[src/rtl/dm_access_ctrl_if.sv]
// Bus bundle between the CPU/data-memory side and dm_access_ctrl.
// master = CPU request side plus data-memory model; slave = the controller.
interface dm_access_ctrl_if;
    logic        req_valid;
    logic        req_ready;
    logic        req_we;
    logic [1:0]  req_size;
    logic        req_unsigned;
    logic [7:0]  req_addr;
    logic [31:0] req_wdata;
    logic        resp_valid;
    logic [31:0] resp_rdata;
    logic        resp_err;
    logic        Men_Write;
    logic [5:0]  DM_Addr;
    logic [31:0] M_W_Data;
    logic [31:0] M_R_Data;

    modport master (
        output req_valid, req_we, req_size, req_unsigned, req_addr, req_wdata, M_R_Data,
        input  req_ready, resp_valid, resp_rdata, resp_err, Men_Write, DM_Addr, M_W_Data
    );

    modport slave (
        input  req_valid, req_we, req_size, req_unsigned, req_addr, req_wdata, M_R_Data,
        output req_ready, resp_valid, resp_rdata, resp_err, Men_Write, DM_Addr, M_W_Data
    );
endinterface

[src/rtl/dm_access_ctrl.sv]
// Byte/halfword/word load-store controller in front of a synchronous word-wide data memory.
// Optional alignment checking is enabled by defining DM_CTRL_ALIGN_CHK_EN.
module dm_access_ctrl (
    input  logic              clk_dm,
    input  logic              rst_n,
    dm_access_ctrl_if.slave   bus
);

    typedef enum logic [2:0] {IDLE, RD, CAP, WR, RESP} state_t;

    state_t      state_q;
    logic        we_q;
    logic        uns_q;
    logic [1:0]  size_q;
    logic [1:0]  lane_q;
    logic [15:0] wdata_q;

    logic        req_ready_q;
    logic        resp_valid_q;
    logic        resp_err_q;
    logic [31:0] resp_rdata_q;
    logic        men_write_q;
    logic [5:0]  dm_addr_q;
    logic [31:0] m_w_data_q;

    logic        mis_d;
    logic [31:0] byte_sh_d;
    logic [31:0] half_sh_d;
    logic [31:0] load_d;
    logic [31:0] merge_d;

    // NOTE: every variable written in always_comb gets a default first, so no path can infer a latch.
    always_comb begin
        mis_d = 1'b0;
`ifdef DM_CTRL_ALIGN_CHK_EN
        if (bus.req_size == 2'b01) begin
            mis_d = bus.req_addr[0];
        end else if (bus.req_size[1]) begin
            mis_d = |bus.req_addr[1:0];
        end
`endif
    end

    // Lane extraction and merge work on the word returned for the latched address.
    always_comb begin
        byte_sh_d = bus.M_R_Data >> {lane_q, 3'b000};
        half_sh_d = bus.M_R_Data >> {lane_q[1], 4'b0000};
        load_d    = bus.M_R_Data;
        merge_d   = bus.M_R_Data;
        unique case (size_q)
            2'b00:   load_d = uns_q ? {24'b0, byte_sh_d[7:0]}
                                    : {{24{byte_sh_d[7]}}, byte_sh_d[7:0]};
            2'b01:   load_d = uns_q ? {16'b0, half_sh_d[15:0]}
                                    : {{16{half_sh_d[15]}}, half_sh_d[15:0]};
            default: load_d = bus.M_R_Data;
        endcase
        if (size_q[0]) begin
            merge_d = (bus.M_R_Data & ~(32'h0000_FFFF << {lane_q[1], 4'b0000}))
                    | ({16'b0, wdata_q} << {lane_q[1], 4'b0000});
        end else begin
            merge_d = (bus.M_R_Data & ~(32'h0000_00FF << {lane_q, 3'b000}))
                    | ({24'b0, wdata_q[7:0]} << {lane_q, 3'b000});
        end
    end

    // NOTE: sequential state uses non-blocking assignments only, so all registers update together at the edge.
    always_ff @(posedge clk_dm or negedge rst_n) begin
        if (!rst_n) begin
            // NOTE: the latched request fields are reset too, keeping the datapath free of X after reset.
            state_q      <= IDLE;
            we_q         <= 1'b0;
            uns_q        <= 1'b0;
            size_q       <= 2'b00;
            lane_q       <= 2'b00;
            wdata_q      <= 16'b0;
            req_ready_q  <= 1'b1;
            resp_valid_q <= 1'b0;
            resp_err_q   <= 1'b0;
            resp_rdata_q <= 32'b0;
            men_write_q  <= 1'b0;
            dm_addr_q    <= 6'b0;
            m_w_data_q   <= 32'b0;
        end else begin
            unique case (state_q)
                IDLE: begin
                    if (bus.req_valid) begin
                        we_q         <= bus.req_we;
                        uns_q        <= bus.req_unsigned;
                        size_q       <= bus.req_size;
                        lane_q       <= bus.req_addr[1:0];
                        wdata_q      <= bus.req_wdata[15:0];
                        req_ready_q  <= 1'b0;
                        resp_rdata_q <= 32'b0;
                        resp_err_q   <= mis_d;
                        if (mis_d) begin
                            // Misaligned: no memory cycle at all, answer straight away.
                            resp_valid_q <= 1'b1;
                            state_q      <= RESP;
                        end else if (bus.req_we && bus.req_size[1]) begin
                            dm_addr_q   <= bus.req_addr[7:2];
                            m_w_data_q  <= bus.req_wdata;
                            men_write_q <= 1'b1;
                            state_q     <= WR;
                        end else begin
                            dm_addr_q <= bus.req_addr[7:2];
                            state_q   <= RD;
                        end
                    end
                end
                RD: begin
                    state_q <= CAP;
                end
                CAP: begin
                    if (we_q) begin
                        m_w_data_q  <= merge_d;
                        men_write_q <= 1'b1;
                        state_q     <= WR;
                    end else begin
                        resp_rdata_q <= load_d;
                        resp_valid_q <= 1'b1;
                        state_q      <= RESP;
                    end
                end
                WR: begin
                    men_write_q  <= 1'b0;
                    resp_valid_q <= 1'b1;
                    state_q      <= RESP;
                end
                RESP: begin
                    resp_valid_q <= 1'b0;
                    resp_err_q   <= 1'b0;
                    req_ready_q  <= 1'b1;
                    state_q      <= IDLE;
                end
                default: begin
                    men_write_q  <= 1'b0;
                    resp_valid_q <= 1'b0;
                    req_ready_q  <= 1'b1;
                    state_q      <= IDLE;
                end
            endcase
        end
    end

    assign bus.req_ready  = req_ready_q;
    assign bus.resp_valid = resp_valid_q;
    assign bus.resp_err   = resp_err_q;
    assign bus.resp_rdata = resp_rdata_q;
    assign bus.Men_Write  = men_write_q;
    assign bus.DM_Addr    = dm_addr_q;
    assign bus.M_W_Data   = m_w_data_q;

endmodule

[src/flat_wrapper.sv]
// flat-port wrapper written by rule: the top's interface ports become plain ports
module dm_access_ctrl_flat 
  (clk_dm, rst_n, bus_req_valid, bus_req_we, bus_req_size, bus_req_unsigned, bus_req_addr, bus_req_wdata, bus_M_R_Data, bus_req_ready, bus_resp_valid, bus_resp_rdata, bus_resp_err, bus_Men_Write, bus_DM_Addr, bus_M_W_Data);
  dm_access_ctrl_if bus_i ();
  input  logic clk_dm;
  input  logic rst_n;
  input wire logic [$bits(bus_i.req_valid)-1:0] bus_req_valid;
  input wire logic [$bits(bus_i.req_we)-1:0] bus_req_we;
  input wire logic [$bits(bus_i.req_size)-1:0] bus_req_size;
  input wire logic [$bits(bus_i.req_unsigned)-1:0] bus_req_unsigned;
  input wire logic [$bits(bus_i.req_addr)-1:0] bus_req_addr;
  input wire logic [$bits(bus_i.req_wdata)-1:0] bus_req_wdata;
  input wire logic [$bits(bus_i.M_R_Data)-1:0] bus_M_R_Data;
  output wire logic [$bits(bus_i.req_ready)-1:0] bus_req_ready;
  output wire logic [$bits(bus_i.resp_valid)-1:0] bus_resp_valid;
  output wire logic [$bits(bus_i.resp_rdata)-1:0] bus_resp_rdata;
  output wire logic [$bits(bus_i.resp_err)-1:0] bus_resp_err;
  output wire logic [$bits(bus_i.Men_Write)-1:0] bus_Men_Write;
  output wire logic [$bits(bus_i.DM_Addr)-1:0] bus_DM_Addr;
  output wire logic [$bits(bus_i.M_W_Data)-1:0] bus_M_W_Data;
  assign bus_i.req_valid = bus_req_valid;
  assign bus_i.req_we = bus_req_we;
  assign bus_i.req_size = bus_req_size;
  assign bus_i.req_unsigned = bus_req_unsigned;
  assign bus_i.req_addr = bus_req_addr;
  assign bus_i.req_wdata = bus_req_wdata;
  assign bus_i.M_R_Data = bus_M_R_Data;
  assign bus_req_ready = bus_i.req_ready;
  assign bus_resp_valid = bus_i.resp_valid;
  assign bus_resp_rdata = bus_i.resp_rdata;
  assign bus_resp_err = bus_i.resp_err;
  assign bus_Men_Write = bus_i.Men_Write;
  assign bus_DM_Addr = bus_i.DM_Addr;
  assign bus_M_W_Data = bus_i.M_W_Data;
  dm_access_ctrl u_core (.clk_dm(clk_dm), .rst_n(rst_n), .bus(bus_i));
endmodule
[config.mk]
export PLATFORM = ihp-sg13g2
export DESIGN_NAME = dm_access_ctrl_flat
export DESIGN_NICKNAME = d
export VERILOG_FILES = /design/src/rtl/dm_access_ctrl_if.sv /design/src/rtl/dm_access_ctrl.sv /design/src/flat_wrapper.sv
export SDC_FILE = /design/constraint.sdc
export NUM_CORES = 1
export LEC_CHECK = 0
export ABC_AREA = 1
export BUFFER_PORTS_ARGS = -buffer_cell sg13g2_buf_1
export CORE_UTILIZATION = 49
export DETAILED_ROUTE_END_ITERATION = 10
export GPL_ROUTABILITY_DRIVEN = 0
export GPL_TIMING_DRIVEN = 0
export PLACE_DENSITY = 0.79
export SYNTH_ARGS = -nofsm -noshare
export SYNTH_HDL_FRONTEND = slang
export SYNTH_SLANG_ARGS = --single-unit
[constraint.sdc]
create_clock -name clk_dm -period 1.1 [get_ports clk_dm]
set_clock_uncertainty 0.15 [all_clocks]
set_input_delay 0.11 -clock clk_dm [delete_from_list [all_inputs] [get_ports clk_dm]]
set_output_delay 0.11 -clock clk_dm [all_outputs]
set_load 0.005 [all_outputs]
==> flow_metrics.env, run 1 <==
export IMPL_total_power_mw=23.00
export IMPL_tightest_slew_ns=0.3430
export IMPL_synth_seq_cells=98
export IMPL_postLayoutSetupSlackWorst_ns=-0.3571
export IMPL_final_util_pct=82.85
export IMPL_cts_tree="built"
export IMPL_htree_levels=4
export IMPL_syn_inst=743
export IMPL_gr_total_overflow=0
export IMPL_peakVddDrop_uv=22130
export IMPL_rows=37
export IMPL_die_area_um2=32020
export IMPL_violations="negative hold slack, max-fanout violations, negative setup slack"
export IMPL_drv_fanout=1
export IMPL_fin_crit_ns=1.457
export IMPL_switching_share_pct=33.68
export IMPL_cp_num_buf_inv=4
export IMPL_drive_above_1_share_pct=23.12
export IMPL_wl_metal3_um=15060
export IMPL_synth_warnings=1
export IMPL_seq_area_frac_synth_pct=47.30
export IMPL_post_drt_wl_per_cell_um=34.75
export IMPL_clkLatencyLatePin_ns=0.30
export IMPL_rsz0062_at_grt="yes"
export IMPL_whs_ns=-0.07316
export IMPL_die_h_um=178.9
export IMPL_wl_metal4_um=6025
export IMPL_via_count=7561
export IMPL_drcViolationCount=0
export IMPL_crit_path_end_kind="register"
export IMPL_hold_path_class="in2reg"
export IMPL_hold_viol=2
export IMPL_status="finished, violations left"
export IMPL_firstDrtPassIters=5
export IMPL_drt_iter0_markers=929
export IMPL_netlist_cell_type_count=24
export IMPL_cpPeakStageDelay_ns=0.23
export IMPL_synth_area_um2=10150
export IMPL_syn_area_per_cell_um2=13.66
export IMPL_p_leak_nw=421.9
export IMPL_min_period_over_period_pct=132.5
export IMPL_initial_core_util_pct=50.57
export IMPL_path_clk_slew_ns=0.03
export IMPL_postRouteWirelength_um=39230
export IMPL_antennaDiodeCount=0
export IMPL_grt_pass1_vias=6993
export IMPL_nWellTaps=0
export IMPL_comb_power_share_pct=50.2
export IMPL_core_area_um2=20070
export IMPL_fill_cells=639
export IMPL_nets=1196
export IMPL_critPathTopFamily="buffers and inverters"
export IMPL_root_buffer="buf_8"
export IMPL_finalSetupViolations=98
export IMPL_clockPowerShare_pct=15.0
export IMPL_synth_nets=822
export IMPL_p_seq_share_pct=34.8
export IMPL_design_area_um2=16630
export IMPL_powerDensity_nw_per_um2=1383
export IMPL_worstPathArrival_ns=1.48
export IMPL_path_cells="nor2_2 -> nand2_2 -> o21ai_1 -> nor2_2 -> buf_2 -> buf_8 -> buf_16 -> buf_16 -> nor2_2 -> a21oi_1"
export IMPL_clockBufferDepth=2
export IMPL_grt_max_degree=17
export IMPL_maxCapViolations=0
export IMPL_slew_violations=0
export IMPL_grt_usage_pct=14.52
export IMPL_grt_pass1_wl_um=51320
export IMPL_path_class="reg2reg"
export IMPL_relSlewSlack_pct=86.32
export IMPL_crit_top_cell="nor2_2"
export IMPL_start_kind="register"
export IMPL_dieWidth_um=178.9
export IMPL_cts_buffers_inserted=17
export IMPL_final_setup_tns_ns=-25.04
export IMPL_drtAntennaViolNets=0
export IMPL_antenna_found_initial=0
export IMPL_metal2Wirelength_um=17930
export IMPL_internal_power_mw=15.25
export IMPL_worstPathMaxFanout=8
export IMPL_viasPerCell=6.697
export IMPL_area_delta_synth_final_pct=63.82
export IMPL_max_clock_freq_ghz=0.6863
export IMPL_io_pins=153
export IMPL_p_sw_mw=7.745
export IMPL_cts_num_sinks=98
export IMPL_portBuffers=151
export IMPL_critPathSlowestCell="dfrbpq_1"
export IMPL_hpwlAfterDp_um=21810
export IMPL_place_area_um2=11730
export IMPL_cp_data_required_time_ns=1.12
==> kinds of logic after synthesis <==
group / Yosys count / share of synthesized area [%]
mux: 6 / 1.072
simple gates: 346 / 26.94
flops: 98 / 47.30
compound gates: 161 / 14.79
buf+inv: 131 / 9.831
other cells: 1 / 0.07150
==> sequential cells by signal (all words and copies together) (netlist names) <==
signal                 cells
u_core.bus.resp_valid      1
u_core.uns_q               1
u_core.bus.Men_Write       1
u_core.lane_q              2
u_core.bus.req_ready       1
u_core.size_q              2
u_core.bus.resp_rdata     32
u_core.we_q                1
u_core.wdata_q            16
u_core.state_q             3
u_core.bus.M_W_Data       32
u_core.bus.DM_Addr         6
==> tightest hold or removal path, delay by kind of cell <==
kind | cells | cell delay [ns]
compound gates | 1 | 0.06
buf+inv | 1 | 0.08
simple gates | 1 | 0.06
==> layer usage <==
metal / track usage [%] / vias up / share of wire [%]
Metal5: 0 / - / 0.55
Metal4: 2.955 / 43 / 15
Metal3: 20.55 / 756 / 38
Metal2: 36.63 / 3498 / 46
Metal1: - / 3264 / -
==> placed cells by master, fill, tap and decap left out <==
master,Yosys,final
buf_2,11,20
nand2b_1,20,20
inv_8,0,2
nand2_1,207,130
and2_1,1,1
buf_8,6,39
nor3_2,1,3
a21oi_2,0,13
inv_2,4,6
dlygate4sd3_1,0,71
inv_4,3,6
nor2b_2,0,1
buf_16,0,52
dfrbpq_1,98,94
buf_4,8,12
o21ai_1,88,88
mux2_1,6,6
a22oi_1,21,21
dfrbpq_2,0,4
nand2_2,2,79
a21o_1,1,1
buf_1,22,225
inv_1,77,84
a21oi_1,51,38
nor2_2,4,24
nand3_1,77,77
tielo,1,1
nor2_1,26,6
nor2b_1,6,5
==> Yosys cell counts (all sizes together) <==
cell type | n | share of area [%]
nand3 | 77 | 6.9
a22oi | 21 | 2.2
buf | 47 | 5.1
a21o | 1 | 0.13
nor3 | 3 | 0.34
nor2 | 30 | 2.3
and2 | 1 | 0.089
o21ai | 88 | 7.9
tielo | 1 | 0.071
dfrbpq | 98 | 47
mux2 | 6 | 1.1
inv | 84 | 4.7
nand2 | 209 | 15
a21oi | 51 | 4.6
nor2b | 6 | 0.54
nand2b | 20 | 1.8
==> layout make-up <==
type	instances	area (um^2)	area share [%]
clock buffer	17	749.3	4.506
multi-input combinational	513	4786	28.78
tie	1	7.258	0.04364
timing repair buffer	361	4770	28.68
sequential	98	4808	28.91
clock inverter	14	76.20	0.4582
inverter	84	526.2	3.164
buffer	41	907.2	5.455
==> power groups by stage <==
stage | clock network (mW) | registers [mW] | logic, mW
6_report | 3.45 | 7.99 | 11.6
5_1_grt | 3.59 | 8.10 | 12.2
4_1_cts | 3.39 | 7.81 | 9.29
3_5_place_dp | 0 | 7.77 | 6.17
3_3_place_gp | 0 | 7.76 | 5.72
2_1_floorplan | 0 | 7.70 | 3.83
==> repair_timing <==
item	4_1_cts	5_1_grt
pin swaps	30	35
gates resized for setup	238	120
setup endpoints to repair	90	96
endpoints found under the hold margin	87	3
hold buffers	71	1
setup buffers	63	39
==> through the flow <==
stage	hold slack (ns)	setup WS [ns]	std cells
detailed placement	0.1314	-0.6594	957
floorplan	0.05701	0.001199	743
CTS	0.00007347	-0.2234	1108
finish	-0.07316	-0.3571	1129
global route	-0.08569	-0.4412	1129
global placement	0.1306	-1.715	894
==> worst paths after layout <==
| check | from | slack [ns] | end | cells after the start |
|---|---|---|---|---|
| setup / recovery | u_core.state_q[0] | -0.36 | u_core.bus.M_W_Data[23] | 10 |
| hold / removal | bus_req_size[1] | -0.07 | u_core.size_q[1] | 3 |
| setup reg to reg | u_core.state_q[0] | -0.36 | u_core.bus.M_W_Data[23] | 10 |
| hold reg to reg | u_core.bus.resp_rdata[3] | 0.14 | u_core.bus.resp_rdata[3] | 2 |
| max in group asynchronous | rst_n | 0.08 | u_core.state_q[2] | 4 |
| min in group asynchronous | rst_n | 0.07 | u_core.wdata_q[15] | 2 |
Power figures use the tool's default switching activity.
==> run 2, diff against run 1 <==
ABC_AREA = unset   (was 1)
PLACE_DENSITY = 0.8   (was 0.79)
==> flow_metrics.env, run 2 <==
export IMPL_status="finished, violations left"
export IMPL_violations="max-fanout violations, negative setup slack"
export IMPL_grt_pass1_wl_um=52810
export IMPL_crit_path_end_kind="register"
export IMPL_ys_flop_type="dfrbpq_1"
export IMPL_fin_crit_ns=1.476
export IMPL_path_clk_slew_ns=0.04
export IMPL_nets=1026
export IMPL_p_leak_nw=403.3
export IMPL_whs_ns=0.06924
export IMPL_finalSetupViolations=94
export IMPL_drive_above_1_share_pct=20.75
export IMPL_grt_usage_pct=15.93
export IMPL_design_area_um2=15650
export IMPL_worstPathArrival_ns=1.54
export IMPL_initial_core_util_pct=50.08
export IMPL_powerDensity_nw_per_um2=1390
export IMPL_netlist_cell_type_count=29
export IMPL_post_drt_wl_per_cell_um=42.87
export IMPL_portBuffers=151
export IMPL_hold_path_endpoint="u_core.state_q[1]"
export IMPL_relSlewSlack_pct=88.70
export IMPL_synth_area_um2=9420
export IMPL_total_power_mw=21.76
export IMPL_hpwlAfterDp_um=22510
export IMPL_grt_pass1_vias=6527
export IMPL_fill_cells=545
export IMPL_final_setup_tns_ns=-22.37
export IMPL_postRouteWirelength_um=41110
export IMPL_ff2ff_path_depth=8
export IMPL_drv_fanout=1
export IMPL_layout_cells_most_common="buf_1"
export IMPL_cts_buffers_inserted=17
export IMPL_die_area_um2=30160
export IMPL_place_area_um2=10970
export IMPL_maxCapViolations=0
export IMPL_nWellTaps=0
export IMPL_final_util_pct=83.21
export IMPL_cts_tree="built"
export IMPL_core_area_um2=18810
export IMPL_dieWidth_um=173.7
export IMPL_synth_top_area_share_pct=50.97
export IMPL_dp_cells=765
export IMPL_cts_num_sinks=98
export IMPL_peakVddDrop_uv=14800
export IMPL_synthTopCellsByArea="dfrbpq_1 (51%), o21ai_1 (10%), mux2_1 (6.9%)"
export IMPL_firstDrtPassIters=8
export IMPL_die_h_um=173.7
export IMPL_synth_common_cells="o21ai_1 (105), dfrbpq_1 (98), nand2_1 (62)"
export IMPL_clkLatencyLatePin_ns=0.35
export IMPL_io_pins=153
export IMPL_yosys_area_top_type="dfrbpq_1"
export IMPL_hold_viol=0
export IMPL_postLayoutSetupSlackWorst_ns=-0.3757
export IMPL_mostFrequentLayoutCells="buf_1 (231), o21ai_1 (105), dfrbpq_1 (91)"
export IMPL_rsz0062_at_grt="yes"
export IMPL_syn_area_per_cell_um2=17.07
export IMPL_slew_violations=0
export IMPL_finalNonFillerCells=959
export IMPL_via_count=7282
export IMPL_start_kind="register"
export IMPL_grt_max_degree=17
export IMPL_root_buffer="buf_4"
export IMPL_cp_data_required_time_ns=1.17
export IMPL_worstPathMaxFanout=8
export IMPL_max_clock_freq_ghz=0.6776
export IMPL_hold_path_class="in2reg"
export IMPL_synth_warnings=1
export IMPL_reg2reg_to="u_core.bus.resp_rdata[10]"
export IMPL_viasPerCell=7.593
export IMPL_syn_inst=552
export IMPL_synth_seq_cells=98
export IMPL_timing_rr_start="u_core.lane_q[0]"
export IMPL_clockBufferDepth=2
export IMPL_seq_area_frac_synth_pct=50.97
export IMPL_rows=36
export IMPL_htree_levels=4
export IMPL_dpl_worst_slack_ns=-0.6737
export IMPL_drt_iter0_markers=1102
export IMPL_hold_depth=5
export IMPL_yosysMostFrequentCell="o21ai_1"
export IMPL_hp_start="bus_req_we"
export IMPL_area_delta_synth_final_pct=66.16
export IMPL_gr_total_overflow=0
export IMPL_drcViolationCount=0
export IMPL_path_class="reg2reg"
export IMPL_drtAntennaViolNets=0
export IMPL_antenna_found_initial=0
export IMPL_rrSetupSlack_ns=-0.38
export IMPL_antennaDiodeCount=0
export IMPL_synth_nets=631
export IMPL_tightest_slew_ns=0.2833
export IMPL_min_period_over_period_pct=134.2
## run 2: worst max-delay path by stage
stage | slack (ns) | to | cells past startpoint | start
6_report | -0.38 | u_core.bus.resp_rdata[10] | 8 | u_core.lane_q[0]
5_1_grt | -0.41 | u_core.bus.resp_rdata[2] | 11 | u_core.lane_q[0]
4_1_cts | -0.22 | u_core.bus.M_W_Data[12] | 9 | u_core.size_q[0]
3_5_place_dp | -0.67 | u_core.bus.resp_rdata[23] | 12 | u_core.state_q[1]
3_3_place_gp | -1.66 | u_core.bus.M_W_Data[10] | 1 | rst_n
2_1_floorplan | -0.09 | u_core.bus.resp_rdata[21] | 8 | u_core.lane_q[0]
## run 2: cell families (layout without fill, tap and decap cells)
family          after synthesis  after routing  synth area share, %
mux                          36             36                6.934
buf+inv                      78            485                7.936
flops                        98             98                50.97
compound gates              187            187                20.23
other cells                   1              1              0.07705
simple gates                152            152                13.85
## run 2: per-layer routing
metal   track usage (%)  routed length [um]  vias up
Metal1                -                   -     2854
Metal2            39.15               17070     3386
Metal3            21.62               15690      920
Metal4            5.495                7740      122
Metal5           0.2197                 622        -
## run 2: cell type report
class / instances / area [um^2] / share of cell area [%]
Timing Repair Buffer: 391 / 5351 / 34.18
Sequential cell: 98 / 4814 / 30.75
Multi-Input combinational cell: 375 / 4026 / 25.72
Buffer: 40 / 843.7 / 5.390
Clock buffer: 17 / 391.9 / 2.504
Inverter: 23 / 143.3 / 0.9157
Clock inverter: 14 / 76.20 / 0.4868
Tie cell: 1 / 7.258 / 0.04637
## run 2: what timing repair did
item,in CTS,in global routing
setup buffers,64,51
cloned,0,0
hold endpoints to repair,93,3
pin swaps,57,77
resized for setup,207,100
hold buffers,77,3
endpoints found under the setup margin,106,105
## run 2: power by group
group          switching, mW  internal, mW
clock                   1.04          1.14
combinational           5.45          6.31
sequential             0.785          7.04
total                   7.28          14.5
## run 2: critical path: stages, from the launching register on
cell and delay [ns]:
dfrbpq_1 0.20, buf_8 0.09, mux2_1 0.17, a22oi_1 0.16, buf_2 0.13, nor3_2 0.04
buf_8 0.09, a221oi_1 0.17, o21ai_1 0.14
